`src/rtl/fpmult_accum_if.sv`:
```
// Valid/ready stream carrying one W-bit word per transfer.
// The producer side uses the master modport and the consumer side uses the slave modport.
interface fpmult_accum_if #(
   parameter int W = 32
);
   logic         val;
   logic         rdy;
   logic [W-1:0] msg;

   modport master (output val, output msg, input  rdy);
   modport slave  (input  val, input  msg, output rdy);
endinterface

```
`src/rtl/fpmult_accum.sv`:
```
// Sums groups of m signed Qn-d.d products and emits one n-bit result per group.
// Define FPMULT_ACCUM_SAT_EN to saturate the result; otherwise the result wraps.
module fpmult_accum #(
   parameter int n = 32,
   parameter int d = 16,
   parameter int m = 4
) (
   input  logic              clk,
   input  logic              reset,
   fpmult_accum_if.slave     recv,
   fpmult_accum_if.master    send
);
   localparam int G = (m > 1) ? $clog2(m) : 1;
   localparam int A = n + G;
   localparam logic [7:0] LAST = 8'(m - 1);

   if ((m < 1) || (m > 255)) begin : g_bad_m
      $error("fpmult_accum: m must be in 1..255");
   end
   if ((d < 0) || (d >= n)) begin : g_bad_d
      $error("fpmult_accum: d must be in 0..n-1");
   end

   typedef enum logic [0:0] {
      ST_ACC  = 1'b0,
      ST_DONE = 1'b1
   } state_e;

   state_e         state_q;
   logic [A-1:0]   acc_q;
   logic [A-1:0]   acc_d;
   logic [7:0]     cnt_q;
   logic           recv_rdy_q;
   logic           send_val_q;
   logic [n-1:0]   send_msg_q;
   logic [n-1:0]   res_s;
   logic           accept_s;

`ifdef FPMULT_ACCUM_SAT_EN
   // Clamp when the guard bits and bit n-1 disagree.
   function automatic logic [n-1:0] sat_f(input logic [A-1:0] a);
      logic [G:0] top;
      top = a[A-1:n-1];
      if ((&top) || (~|top)) begin
         return a[n-1:0];
      end else if (a[A-1]) begin
         return {1'b1, {(n-1){1'b0}}};
      end else begin
         return {1'b0, {(n-1){1'b1}}};
      end
   endfunction

   assign res_s = sat_f(acc_d);
`else
   assign res_s = acc_d[n-1:0];
`endif

   // recv_rdy_q is only ever high in ST_ACC, so it alone qualifies an accept.
   assign accept_s = recv.val & recv_rdy_q;

   always_comb begin
      acc_d = acc_q + {{G{recv.msg[n-1]}}, recv.msg};
   end

   assign recv.rdy = recv_rdy_q;
   assign send.val = send_val_q;
   assign send.msg = send_msg_q;

   always_ff @(posedge clk) begin
      if (reset) begin
         state_q    <= ST_ACC;
         acc_q      <= {A{1'b0}};
         cnt_q      <= 8'd0;
         recv_rdy_q <= 1'b1;
         send_val_q <= 1'b0;
         send_msg_q <= {n{1'b0}};
      end else begin
         case (state_q)
            ST_ACC: begin
               if (accept_s) begin
                  acc_q <= acc_d;
                  if (cnt_q == LAST) begin
                     // Result is computed from the final sum so it is valid on entry to DONE.
                     cnt_q      <= 8'd0;
                     state_q    <= ST_DONE;
                     recv_rdy_q <= 1'b0;
                     send_val_q <= 1'b1;
                     send_msg_q <= res_s;
                  end else begin
                     cnt_q <= cnt_q + 8'd1;
                  end
               end
            end
            ST_DONE: begin
               if (send.rdy) begin
                  acc_q      <= {A{1'b0}};
                  state_q    <= ST_ACC;
                  recv_rdy_q <= 1'b1;
                  send_val_q <= 1'b0;
                  send_msg_q <= {n{1'b0}};
               end
            end
            default: begin
               state_q    <= ST_ACC;
               acc_q      <= {A{1'b0}};
               cnt_q      <= 8'd0;
               recv_rdy_q <= 1'b1;
               send_val_q <= 1'b0;
               send_msg_q <= {n{1'b0}};
            end
         endcase
      end
   end
endmodule

```
`src/flat_wrapper.sv`:
```
// flat-port wrapper written by rule: the top's interface ports become plain ports
module fpmult_accum_flat 
#(
   parameter int n = 32,
   parameter int d = 16,
   parameter int m = 4
)
  (clk, reset, recv_val, recv_msg, recv_rdy, send_val, send_msg, send_rdy);
  fpmult_accum_if #(.W(32)) recv_i ();
  fpmult_accum_if #(.W(32)) send_i ();
  input  logic clk;
  input  logic reset;
  input wire logic [$bits(recv_i.val)-1:0] recv_val;
  input wire logic [$bits(recv_i.msg)-1:0] recv_msg;
  output wire logic [$bits(recv_i.rdy)-1:0] recv_rdy;
  output wire logic [$bits(send_i.val)-1:0] send_val;
  output wire logic [$bits(send_i.msg)-1:0] send_msg;
  input wire logic [$bits(send_i.rdy)-1:0] send_rdy;
  assign recv_i.val = recv_val;
  assign recv_i.msg = recv_msg;
  assign recv_rdy = recv_i.rdy;
  assign send_val = send_i.val;
  assign send_msg = send_i.msg;
  assign send_i.rdy = send_rdy;
  fpmult_accum #(.n(n), .d(d), .m(m)) u_core (.clk(clk), .reset(reset), .recv(recv_i), .send(send_i));
endmodule
```
`config.mk`:
```
export PLATFORM = asap7
export DESIGN_NAME = fpmult_accum_flat
export DESIGN_NICKNAME = d
export VERILOG_FILES = /design/src/rtl/fpmult_accum_if.sv /design/src/rtl/fpmult_accum.sv /design/src/flat_wrapper.sv
export SDC_FILE = /design/constraint.sdc
export NUM_CORES = 1
export LEC_CHECK = 0
export ABC_CLOCK_PERIOD_IN_PS = 590
export BUFFER_PORTS_ARGS = -buffer_cell BUFx2_ASAP7_75t_R
export CAP_MARGIN = 10
export CORE_MARGIN = 2.5
export CORE_UTILIZATION = 54
export CORNER = TC
export CTS_CLUSTER_DIAMETER = 10
export DETAILED_ROUTE_END_ITERATION = 10
export PLACE_DENSITY = 0.85
export SETUP_SLACK_MARGIN = 20.0
export SKIP_CTS_REPAIR_TIMING = 1
export SYNTH_ARGS = -nofsm -noshare
export SYNTH_HDL_FRONTEND = slang
export SYNTH_SLANG_ARGS = --single-unit
```
`constraint.sdc`:
```
# times in ps, capacitances in fF
create_clock -name clk -period 590 [get_ports clk]
set_input_delay 118 -clock clk [delete_from_list [all_inputs] [get_ports clk]]
set_output_delay 118 -clock clk [all_outputs]
set_load 0.5 [all_outputs]
```
`asap7_excerpts/config.mk`:
```
# Excerpt of asap7/config.mk
# The design's config.mk overrides what is set with ?=.
export DONT_USE_CELLS          = *x1p*_ASAP7* *xp*_ASAP7*
export DONT_USE_CELLS          += SDF* ICG*
export MIN_ROUTING_LAYER       ?= M2
export MIN_CLK_ROUTING_LAYER   ?= M4
export MAX_ROUTING_LAYER       ?= M7
```
`asap7_excerpts/tech.lef`:
```
# Excerpt of asap7/lef/asap7_tech_1x_201209.lef
LAYER M1
  TYPE ROUTING ;
  DIRECTION VERTICAL ;
  PITCH 0.036 ;
  WIDTH 0.018 ;
END M1
LAYER M2
  TYPE ROUTING ;
  DIRECTION HORIZONTAL ;
  WIDTH 0.018 ;
  PITCH 0.045 0.036 ;
END M2
LAYER M3
  TYPE ROUTING ;
  DIRECTION VERTICAL ;
  PITCH 0.036 ;
  WIDTH 0.018 ;
END M3
LAYER M4
  TYPE ROUTING ;
  DIRECTION HORIZONTAL ;
  PITCH 0.048 ;
  WIDTH 0.024 ;
END M4
LAYER M5
  TYPE ROUTING ;
  DIRECTION VERTICAL ;
  PITCH 0.048 ;
  WIDTH 0.024 ;
END M5
LAYER M6
  TYPE ROUTING ;
  DIRECTION HORIZONTAL ;
  PITCH 0.064 ;
  WIDTH 0.032 ;
END M6
LAYER M7
  TYPE ROUTING ;
  DIRECTION VERTICAL ;
  PITCH 0.064 ;
  WIDTH 0.032 ;
  TYPE ROUTING ;
  DIRECTION VERTICAL ;
END M7
# Excerpt of asap7/lef/asap7sc7p5t_28_R_1x_220121a.lef
SITE asap7sc7p5t
  CLASS CORE ;
  SIZE 0.054 BY 0.270 ;
END asap7sc7p5t
```
`asap7_excerpts/setRC.tcl`:
```
# Excerpt of asap7/setRC.tcl
# kohm/um and fF/um, for estimates until the routed wires are extracted.
set_layer_rc -layer M2 -resistance 4.62311E-02 -capacitance 1.84542E-01
set_layer_rc -layer M3 -resistance 3.63251E-02 -capacitance 1.53955E-01
set_layer_rc -layer M4 -resistance 2.03083E-02 -capacitance 1.89434E-01
set_layer_rc -layer M5 -resistance 1.93005E-02 -capacitance 1.71593E-01
set_layer_rc -layer M6 -resistance 1.18619E-02 -capacitance 1.76146E-01
set_layer_rc -layer M7 -resistance 1.25311E-02 -capacitance 1.47030E-01
set_wire_rc -signal -resistance 3.23151E-02 -capacitance 1.73323E-01
set_wire_rc -clock -resistance 5.13971E-02 -capacitance 1.44549E-01
```
`asap7_excerpts/cells.lib`:
```
/* An excerpt, not the whole library; the values are those that the flow read. It holds, for a
   selection of cell families, the type with the most instances after synthesis (run 1). It also
   covers part of the worst setup path after layout (run 1). Delay tables are given for some arcs of
   that path. Where several tables fit an arc's edges, the slowest sets its delay; tables that set
   no delay on this path are left out. All files have the units and conditions of the first.
   Everything else is left out. */
/* asap7/lib/NLDM/asap7sc7p5t_AO_RVT_TT_nldm_211120.lib.gz */
library (asap7sc7p5t_AO_RVT_TT_nldm_211120) {
  delay_model : table_lookup;
  capacitive_load_unit (1,ff);
  leakage_power_unit : "1pW";
  time_unit : "1ps";
  voltage_unit : "1V";
  nom_temperature : 25;
  nom_voltage : 0.7;
  operating_conditions (PVT_0P7V_25C) {
    process : 1;
    temperature : 25;
    voltage : 0.7;
  }
  lu_table_template (delay_template_7x7_x1) {
    variable_1 : input_net_transition;
    variable_2 : total_output_net_capacitance;
  }
  cell (AO221x1_ASAP7_75t_R) {
    area : 0.1458;
    pin (Y) {
      direction : output;
      function : "(A1 * A2) + (B1 * B2) + (C)";
      timing () {
        related_pin : "B1";
        timing_sense : positive_unate;
        timing_type : combinational;
        when : "(A1 * !A2 * B2 * !C)";
        cell_fall (delay_template_7x7_x1) {
          index_1 ("5, 10, 20, 40, 80, 160, 320");
          index_2 ("0.72, 1.44, 2.88, 5.76, 11.52, 23.04, 46.08");
          values ( \
            "26.8855, 30.4785, 36.3988, 46.6858, 65.8025, 103.277, 177.973", \
            "28.1389, 31.7204, 37.649, 47.9072, 67.0472, 104.522, 179.218", \
            "30.8034, 34.3809, 40.309, 50.6063, 69.7396, 107.217, 181.914", \
            "36.5942, 40.2273, 46.1038, 56.44, 75.547, 113.018, 187.709", \
            "44.5394, 48.2305, 54.4412, 64.9621, 84.3403, 121.848, 196.551", \
            "55.5984, 59.5933, 65.8996, 76.4503, 95.9521, 133.813, 208.627", \
            "70.2186, 74.693, 81.4212, 92.3524, 111.792, 149.34, 224.652" \
          );
        }
      }
    }
    pin (A1) {
      direction : input;
      capacitance : 0.47191;
    }
    pin (A2) {
      direction : input;
      capacitance : 0.437606;
    }
    pin (B1) {
      direction : input;
      capacitance : 0.517836;
    }
    pin (B2) {
      direction : input;
      capacitance : 0.484954;
    }
    pin (C) {
      direction : input;
      capacitance : 0.481658;
    }
  }
}
/* asap7/lib/NLDM/asap7sc7p5t_INVBUF_RVT_TT_nldm_220122.lib.gz */
library (asap7sc7p5t_INVBUF_RVT_TT_nldm_211120) {
  cell (INVx1_ASAP7_75t_R) {
    area : 0.04374;
    leakage_power () {
      value : 51.1588;
    }
    pin (Y) {
      direction : output;
      function : "!A";
    }
    pin (A) {
      direction : input;
      capacitance : 0.619928;
    }
  }
}
/* asap7/lib/NLDM/asap7sc7p5t_SEQ_RVT_TT_nldm_220123.lib */
library (asap7sc7p5t_SEQ_RVT_TT_nldm_220123) {
  cell (DFFHQNx1_ASAP7_75t_R) {
    area : 0.2916;
    leakage_power () {
      value : 229.737;
    }
    pin (QN) {
      direction : output;
      function : "IQN";
    }
    pin (CLK) {
      direction : input;
      capacitance : 0.474736;
    }
    pin (D) {
      direction : input;
      capacitance : 0.558822;
    }
    ff (IQN,IQNN) {
      clocked_on : "CLK";
      next_state : "!D";
    }
  }
}
/* asap7/lib/NLDM/asap7sc7p5t_SIMPLE_RVT_TT_nldm_211120.lib.gz */
library (asap7sc7p5t_SIMPLE_RVT_TT_nldm_211120) {
  lu_table_template (delay_template_7x7_x1) {
    variable_1 : input_net_transition;
    variable_2 : total_output_net_capacitance;
  }
  cell (AND2x2_ASAP7_75t_R) {
    area : 0.08748;
    leakage_power () {
      value : 149.786;
    }
    pin (Y) {
      direction : output;
      function : "(A * B)";
    }
    pin (A) {
      direction : input;
      capacitance : 0.483326;
    }
    pin (B) {
      direction : input;
      capacitance : 0.526322;
    }
  }
  cell (NOR2x1_ASAP7_75t_R) {
    area : 0.08748;
    pin (Y) {
      direction : output;
      function : "(!A * !B)";
      timing () {
        related_pin : "A";
        timing_sense : negative_unate;
        timing_type : combinational;
        cell_rise (delay_template_7x7_x1) {
          index_1 ("5, 10, 20, 40, 80, 160, 320");
          index_2 ("0.72, 1.44, 2.88, 5.76, 11.52, 23.04, 46.08");
          values ( \
            "9.49606, 12.3667, 18.0219, 29.2492, 51.6506, 96.4158, 185.878", \
            "11.0345, 13.9278, 19.6124, 30.8605, 53.2708, 98.0424, 187.542", \
            "13.4771, 16.6966, 22.4117, 33.688, 56.1423, 100.93, 190.424", \
            "16.7342, 20.6124, 27.3509, 39.1046, 61.6119, 106.296, 196.011", \
            "20.8504, 25.9927, 34.468, 48.3573, 72.3288, 116.989, 206.751", \
            "25.2769, 32.434, 43.7216, 61.7229, 90.5384, 138.6, 228.136", \
            "29.8446, 39.6717, 55.2448, 79.5158, 115.908, 174.668, 271.132" \
          );
        }
      }
    }
    pin (A) {
      direction : input;
      capacitance : 1.00136;
    }
    pin (B) {
      direction : input;
      capacitance : 1.01718;
    }
  }
}
```
# Cells and area after synthesis (run 1), for the excerpt's cell types
# synth_cells_by_type
lib_cell	count	area_um2
INVx1	83	3.630
AND2x2	81	7.086
DFFHQNx1	75	21.870
NOR2x1	10	0.875
AO221x1	5	0.729
types not in the excerpt (34)	378	43.959
total	632	78.149

# Cell delays on the worst setup path of the routed design (run 1)
# Loads are pin plus wire capacitance. Wire resistance can move a delay away from a plain table lookup.
# layout_launch
path_type	register -> register
launch_clk_at_ps	65.8
# layout_path_arcs
lib_cell	pins	edges	wire_delay_in_ps	input_transition_ps	load_fF	cell_delay_ps
DFFHQNx1	CLK -> QN	rise -> rise	0.0	27.1	3.00	67.1
INVx1	A -> Y	rise -> fall	0.1	38.5	1.64	18.4
AND2x2	A -> Y	fall -> fall	0.1	20.6	1.61	25.9
FAx1	CI -> CON	fall -> rise	0.1	10.6	2.77	36.5
INVx1	A -> Y	rise -> fall	0.2	66.9	0.48	14.1
OA211x2	C -> Y	fall -> fall	0.0	16.2	2.48	43.7
OA31x2	A3 -> Y	fall -> fall	0.2	19.2	2.46	29.9
NOR2x1	A -> Y	fall -> rise	0.2	17.2	2.27	19.1
OAI21x1	A2 -> Y	rise -> fall	0.2	27.3	2.29	17.4
AO21x2	A2 -> Y	fall -> fall	0.1	24.0	4.91	36.3
AO221x1	B1 -> Y	fall -> fall	0.9	24.3	1.68	36.5
XNOR2x1	B -> Y	fall -> fall	0.2	19.0	2.55	28.0
OAI22x1	B1 -> Y	fall -> rise	0.4	23.2	0.80	17.0
# layout_capture
arrival_ps	458.8
required_time_ps	637.8
setup_slack_ps	179.0

==> results.sh, run 1 <==
export IMPL_place_inst=770
export IMPL_stdcell_count=786
export IMPL_die_area_um2=290
export IMPL_drv_cap=0
export IMPL_mostFrequentLayoutCell="INVx1"
export IMPL_cp_arrival_ps=459
export IMPL_synth_seq_cells=75
export IMPL_gp_congestion=0.577
export IMPL_initial_core_util=0.561
export IMPL_endpoint_kind="flop"
export IMPL_clock_latency_ps=66
export IMPL_layout_common_cells="83 x INVx1, 81 x AND2x2, 75 x DFFHQNx1"
export IMPL_syn_nets=669
export IMPL_cp_required_ps=638
export IMPL_final_nets=732
export IMPL_syn_area_um2=78.1
export IMPL_post_route_period_util=0.697
export IMPL_path_clk_slew_ps=27
export IMPL_coreArea_um2=139
export IMPL_syn_avg_cell_area_um2=0.124
export IMPL_drtAntennaViolNets=0
export IMPL_m2_length_um=588
export IMPL_wl_m3_um=829
export IMPL_min_from="u_core.send.msg[29]"
export IMPL_relSlewSlack=0.435
export IMPL_max_freq_mhz=2430
export IMPL_antenna_cells=0
export IMPL_setup_viol=0
export IMPL_grt_usage=0.0718
export IMPL_drt_iter0_markers=147
export IMPL_dpl_instance_area_um2=84.5
export IMPL_setup_tns_ps=0
export IMPL_yosys_warnings=1
export IMPL_timing_hold_violations_final=0
export IMPL_dp_hpwl_um=1380
export IMPL_num_io_pins=70
export IMPL_wl_per_cell_um=2.18
export IMPL_drive_gt1_frac=0.440
export IMPL_power_mw=0.503
export IMPL_rrSetupSlack_ps=179
export IMPL_fin_area_um2=86.4
export IMPL_ir_drop_mv=2.13
export IMPL_hold_worst_slack_ps=51.8
export IMPL_synth_cell_types=39
export IMPL_holdPathStages=1
export IMPL_m4_length_um=239
export IMPL_rr_worst_depth=12
export IMPL_die_w_um=17.0
export IMPL_cts_max_path_buffers=2
export IMPL_path_max_fanout=5
export IMPL_fp_dieH_um=17.0
export IMPL_wirelength_um=1710
export IMPL_critPathKind="reg -> reg"
export IMPL_grt_max_degree=45
export IMPL_gr_total_overflow=0
export IMPL_fillerInstances=711
export IMPL_tightestPinTransition_ps=181
export IMPL_ys_seq_area_frac=0.280
export IMPL_r2r_end="u_core.acc_q[30]"
export IMPL_finalMaxSlewViolations=0
export IMPL_clock_skew_ps=5.12
export IMPL_status="finished, final reports clean"
export IMPL_leakage_nw=78.7
export IMPL_synthCells=632
export IMPL_drt_pass1_iterations=4
export IMPL_hold_path_class="reg -> reg"
export IMPL_r2r_start="u_core.acc_q[0]"
export IMPL_port_buffer_count=69
export IMPL_cts_tree="done"
export IMPL_areaGrowthSynthToFinish_pct=10.6
export IMPL_postSynth_asyncResetShare=0
export IMPL_rows=43
export IMPL_root_buffer="BUFx4"
export IMPL_drc=0
export IMPL_via_per_inst=7.32
export IMPL_pwr_density_cell_mw_per_mm2=5820
export IMPL_clock_sinks=75
export IMPL_grt_pass1_wl_um=2670
export IMPL_numCtsBuffers=9
export IMPL_hold_end="u_core.send.msg[29]"
export IMPL_cts_max_level=3
export IMPL_rsz0062_at_grt="no"
export IMPL_period_minus_slack_ps=411
export IMPL_start_kind="flop"
export IMPL_vias=5757
export IMPL_grt_pass1_vias=5387
export IMPL_synth_flop_cell="DFFHQNx1"
[layer usage]
layer  GRT usage  share of wire
M2         0.147           0.34
M4        0.0380           0.14
M5        0.0182          0.033
M6             0              0
M3         0.146           0.48
M7             0              0
[critical path: stages, from the launching register on]
cell and delay, ps:
DFFHQNx1 67, INVx1 18, AND2x2 26, FAx1 37, INVx1 14, OA211x2 44
OA31x2 30, NOR2x1 19, OAI21x1 17, AO21x2 36, AO221x1 37, XNOR2x1 28
OAI22x1 17
[cell families (layout without fill, tap and decap cells)]
family | after synthesis | after routing | synth area share
XOR/XNOR | 63 | 63 | 0.131
flip-flops | 75 | 75 | 0.280
adder cells (fa/ha/maj) | 14 | 14 | 0.0246
AO/OA/AOI/OAI | 181 | 181 | 0.274
AND/OR/NAND/NOR | 194 | 194 | 0.224
buffers and inverters | 105 | 173 | 0.0670
[Yosys cell counts (16+ instances only)]
cell,instances,area share
INVx1,83,0.046
AO21x1,49,0.055
OAI22x1,29,0.054
AND2x2,81,0.091
BUFx2,18,0.017
OA211x2,22,0.033
XNOR2x2,44,0.090
OA21x2,22,0.029
DFFHQNx1,75,0.28
AND3x1,38,0.043
AOI21x1,16,0.024
NAND2x1,22,0.025
[final cells by class]
type	count	area, um^2	share of cell area
clock buffer	11	1.24	0.0143
multi-input combinational	452	51.0	0.591
clock inverter	5	0.729	0.00843
timing repair buffer	71	5.21	0.0602
inverter	86	3.83	0.0444
tap	86	2.51	0.0290
sequential	75	21.9	0.253
[sequential cells by signal (all words and copies together) (netlist names)]
register,count
u_core.send.val,1
u_core.recv.rdy,1
u_core.state_q,1
u_core.send.msg,32
u_core.acc_q,32
u_core.cnt_q,8
[worst max path at each step]
stage                    startpoint  slack, ps                  end
floorplan               recv_msg[0]        172  u_core.send.msg[30]
global placement        recv_msg[0]        140  u_core.send.msg[30]
detailed placement      recv_msg[0]        136  u_core.send.msg[30]
CTS                 u_core.acc_q[0]        183     u_core.acc_q[30]
global route        u_core.acc_q[0]        166     u_core.acc_q[30]
finish              u_core.acc_q[0]        179     u_core.acc_q[30]
[per-stage QoR]
step,worst slack (ps),utilization
floorplan,172,-
global placement,140,0.607
detailed placement,136,0.607
CTS,183,0.621
global route,166,0.621
finish,179,0.621
[power by group]
part	leakage, nW	total [mW]	switching, mW	internal, mW
registers	16.6	0.181	0.0117	0.169
logic	59.9	0.218	0.107	0.111
clock network	2.17	0.104	0.0605	0.0431
Power figures use the tool's default switching activity.
==> run 2: changes to the inputs <==
Settings changed: ABC_CLOCK_PERIOD_IN_PS 590 to 350, PLACE_DENSITY 0.85 to 0.88.
Clock period 590 ps to 350 ps, I/O delays scaled along.
==> run 2 against run 1 <==
The flow now finishes with violations (negative setup slack). Non-clock buffer count grew 93. Clock power grew 120%. Critical path depth is the same. First-iteration DRC count grew 0.68%. Sequential cell count is the same. Register-to-register slack lost 210 ps. Power grew 92%.
==> results.sh, run 2 (same netlist as run 1, synthesis figures left out) <==
export IMPL_wl_m3_um=989
export IMPL_status="finished with violations"
export IMPL_fin_area_um2=95.7
export IMPL_violations="negative setup slack"
export IMPL_drt_iter0_markers=148
export IMPL_power_mw=0.966
export IMPL_stdcell_count=879
export IMPL_drive_gt1_frac=0.515
export IMPL_rsz0062_at_grt="yes"
export IMPL_m4_length_um=265
export IMPL_grt_pass1_vias=5941
export IMPL_crit_buf_inv=2
export IMPL_drtAntennaViolNets=0
export IMPL_internal_power_mw=0.650
export IMPL_endpoint_kind="flop"
export IMPL_wl_per_cell_um=2.18
export IMPL_port_buffer_count=69
export IMPL_gr_total_overflow=0
export IMPL_fp_dieH_um=17.0
export IMPL_vias=6368
export IMPL_finalMaxSlewViolations=0
export IMPL_max_freq_mhz=2630
export IMPL_post_route_period_util=1.09
export IMPL_period_minus_slack_ps=380
export IMPL_ir_drop_mv=4.38
export IMPL_timing_hold_violations_final=0
export IMPL_slowest_stage="DFFHQNx1"
export IMPL_cp_arrival_ps=429
export IMPL_clock_sinks=75
export IMPL_path_max_fanout=3
export IMPL_setup_tns_ps=-504
export IMPL_seq_power_share=0.316
export IMPL_num_io_pins=70
export IMPL_rows=43
export IMPL_combinationalPowerShare=0.451
export IMPL_fin_util=0.688
export IMPL_cts_tree="done"
export IMPL_grt_usage=0.0765
export IMPL_start_kind="flop"
export IMPL_cts_max_level=3
export IMPL_cp_required_ps=399
export IMPL_switching_share=0.328
export IMPL_m2_length_um=611
export IMPL_hold_path_class="in -> reg"
export IMPL_relSlewSlack=0.473
export IMPL_areaGrowthSynthToFinish_pct=22.5
export IMPL_clock_skew_ps=4.74
export IMPL_fillerInstances=626
export IMPL_fin_ws_ps=-30.3
export IMPL_leakage_nw=93.8
export IMPL_dp_hpwl_um=1520
export IMPL_drc=0
export IMPL_root_buffer="BUFx4"
export IMPL_drv_cap=0
export IMPL_hold_worst_slack_ps=23.8
export IMPL_grt_pass1_wl_um=2850
export IMPL_initial_core_util=0.561
export IMPL_drt_pass1_iterations=4
export IMPL_crit_family="compound AO/OA/AOI/OAI gates"
export IMPL_coreArea_um2=139
export IMPL_mostFrequentLayoutCell="BUFx3"
export IMPL_die_w_um=17.0
export IMPL_dpl_instance_area_um2=91.4
export IMPL_via_per_inst=7.24
export IMPL_place_ws_ps=-51.3
export IMPL_gp_congestion=0.610
export IMPL_place_inst=847
export IMPL_cts_max_path_buffers=2
export IMPL_clock_latency_ps=66
export IMPL_path_clk_slew_ps=26
export IMPL_p_clk_frac=0.233
export IMPL_crit_path_max_incr_delay_ps=58
export IMPL_final_nets=825
export IMPL_switching_power_mw=0.317
export IMPL_wirelength_um=1920
export IMPL_tightestPinTransition_ps=168
export IMPL_numCtsBuffers=9
export IMPL_setup_viol=25
export IMPL_die_area_um2=290
export IMPL_grt_max_degree=29
export IMPL_antenna_cells=0
export IMPL_cp_cell_sequence="INVx1 > AND2x2 > FAx1 > INVx1 > OA211x2 > OA31x2 > OAI21x1 > OA211x2 > OA21x2 > OA21x2 > XOR2x2 > OAI22x1"
export IMPL_critPathKind="reg -> reg"
export IMPL_layout_common_cells="89 x BUFx3, 81 x INVx1, 79 x AND2x2"
export IMPL_pwr_density_cell_mw_per_mm2=10100
run 2: per-layer routing:
layer,part of all wire,track usage,vias to the layer above
M1,-,-,2467
M2,0.32,0.145,3457
M3,0.52,0.166,399
M4,0.14,0.0423,45
M5,0.026,0.0161,0
M6,0,0,0
M7,0,0,-
run 2: area by class of cell:
type	instances	area (um^2)	area share
Multi-Input combinational cell	452	51.4	0.537
Sequential cell	75	21.9	0.228
Clock inverter	2	0.219	0.00228
Tap cell	86	2.51	0.0262
Timing Repair Buffer	164	13.7	0.143
Inverter	86	3.86	0.0404
Clock buffer	14	2.19	0.0228
run 2: final timing paths:
kind	startpoint	end	slack (ps)	depth (start not counted)
worst max-delay path	u_core.acc_q[0]	u_core.acc_q[28]	-30	12
worst min-delay path	reset	u_core.acc_q[5]	24	2
worst max register to register	u_core.acc_q[0]	u_core.acc_q[28]	-30	12
worst min register to register	u_core.send.msg[31]	u_core.send.msg[31]	52	1
run 2: worst reg2reg max path, stage delays in order, from the launching register on:
cell      delay [ps]
DFFHQNx1          58
INVx1             14
AND2x2            23
FAx1              36
INVx1             15
OA211x2           41
OA31x2            32
OAI21x1           14
OA211x2           33
OA21x2            30
OA21x2            24
XOR2x2            30
OAI22x1           14
run 2: power groups by stage:
stage | clock network, mW | logic (mW) | registers (mW)
final | 0.225 | 0.436 | 0.305
after floorplan | 0 | 0.318 | 0.315
after global routing | 0.233 | 0.450 | 0.306
after global placement | 0 | 0.407 | 0.316
after CTS | 0.227 | 0.414 | 0.305
after detailed placement | 0 | 0.413 | 0.316
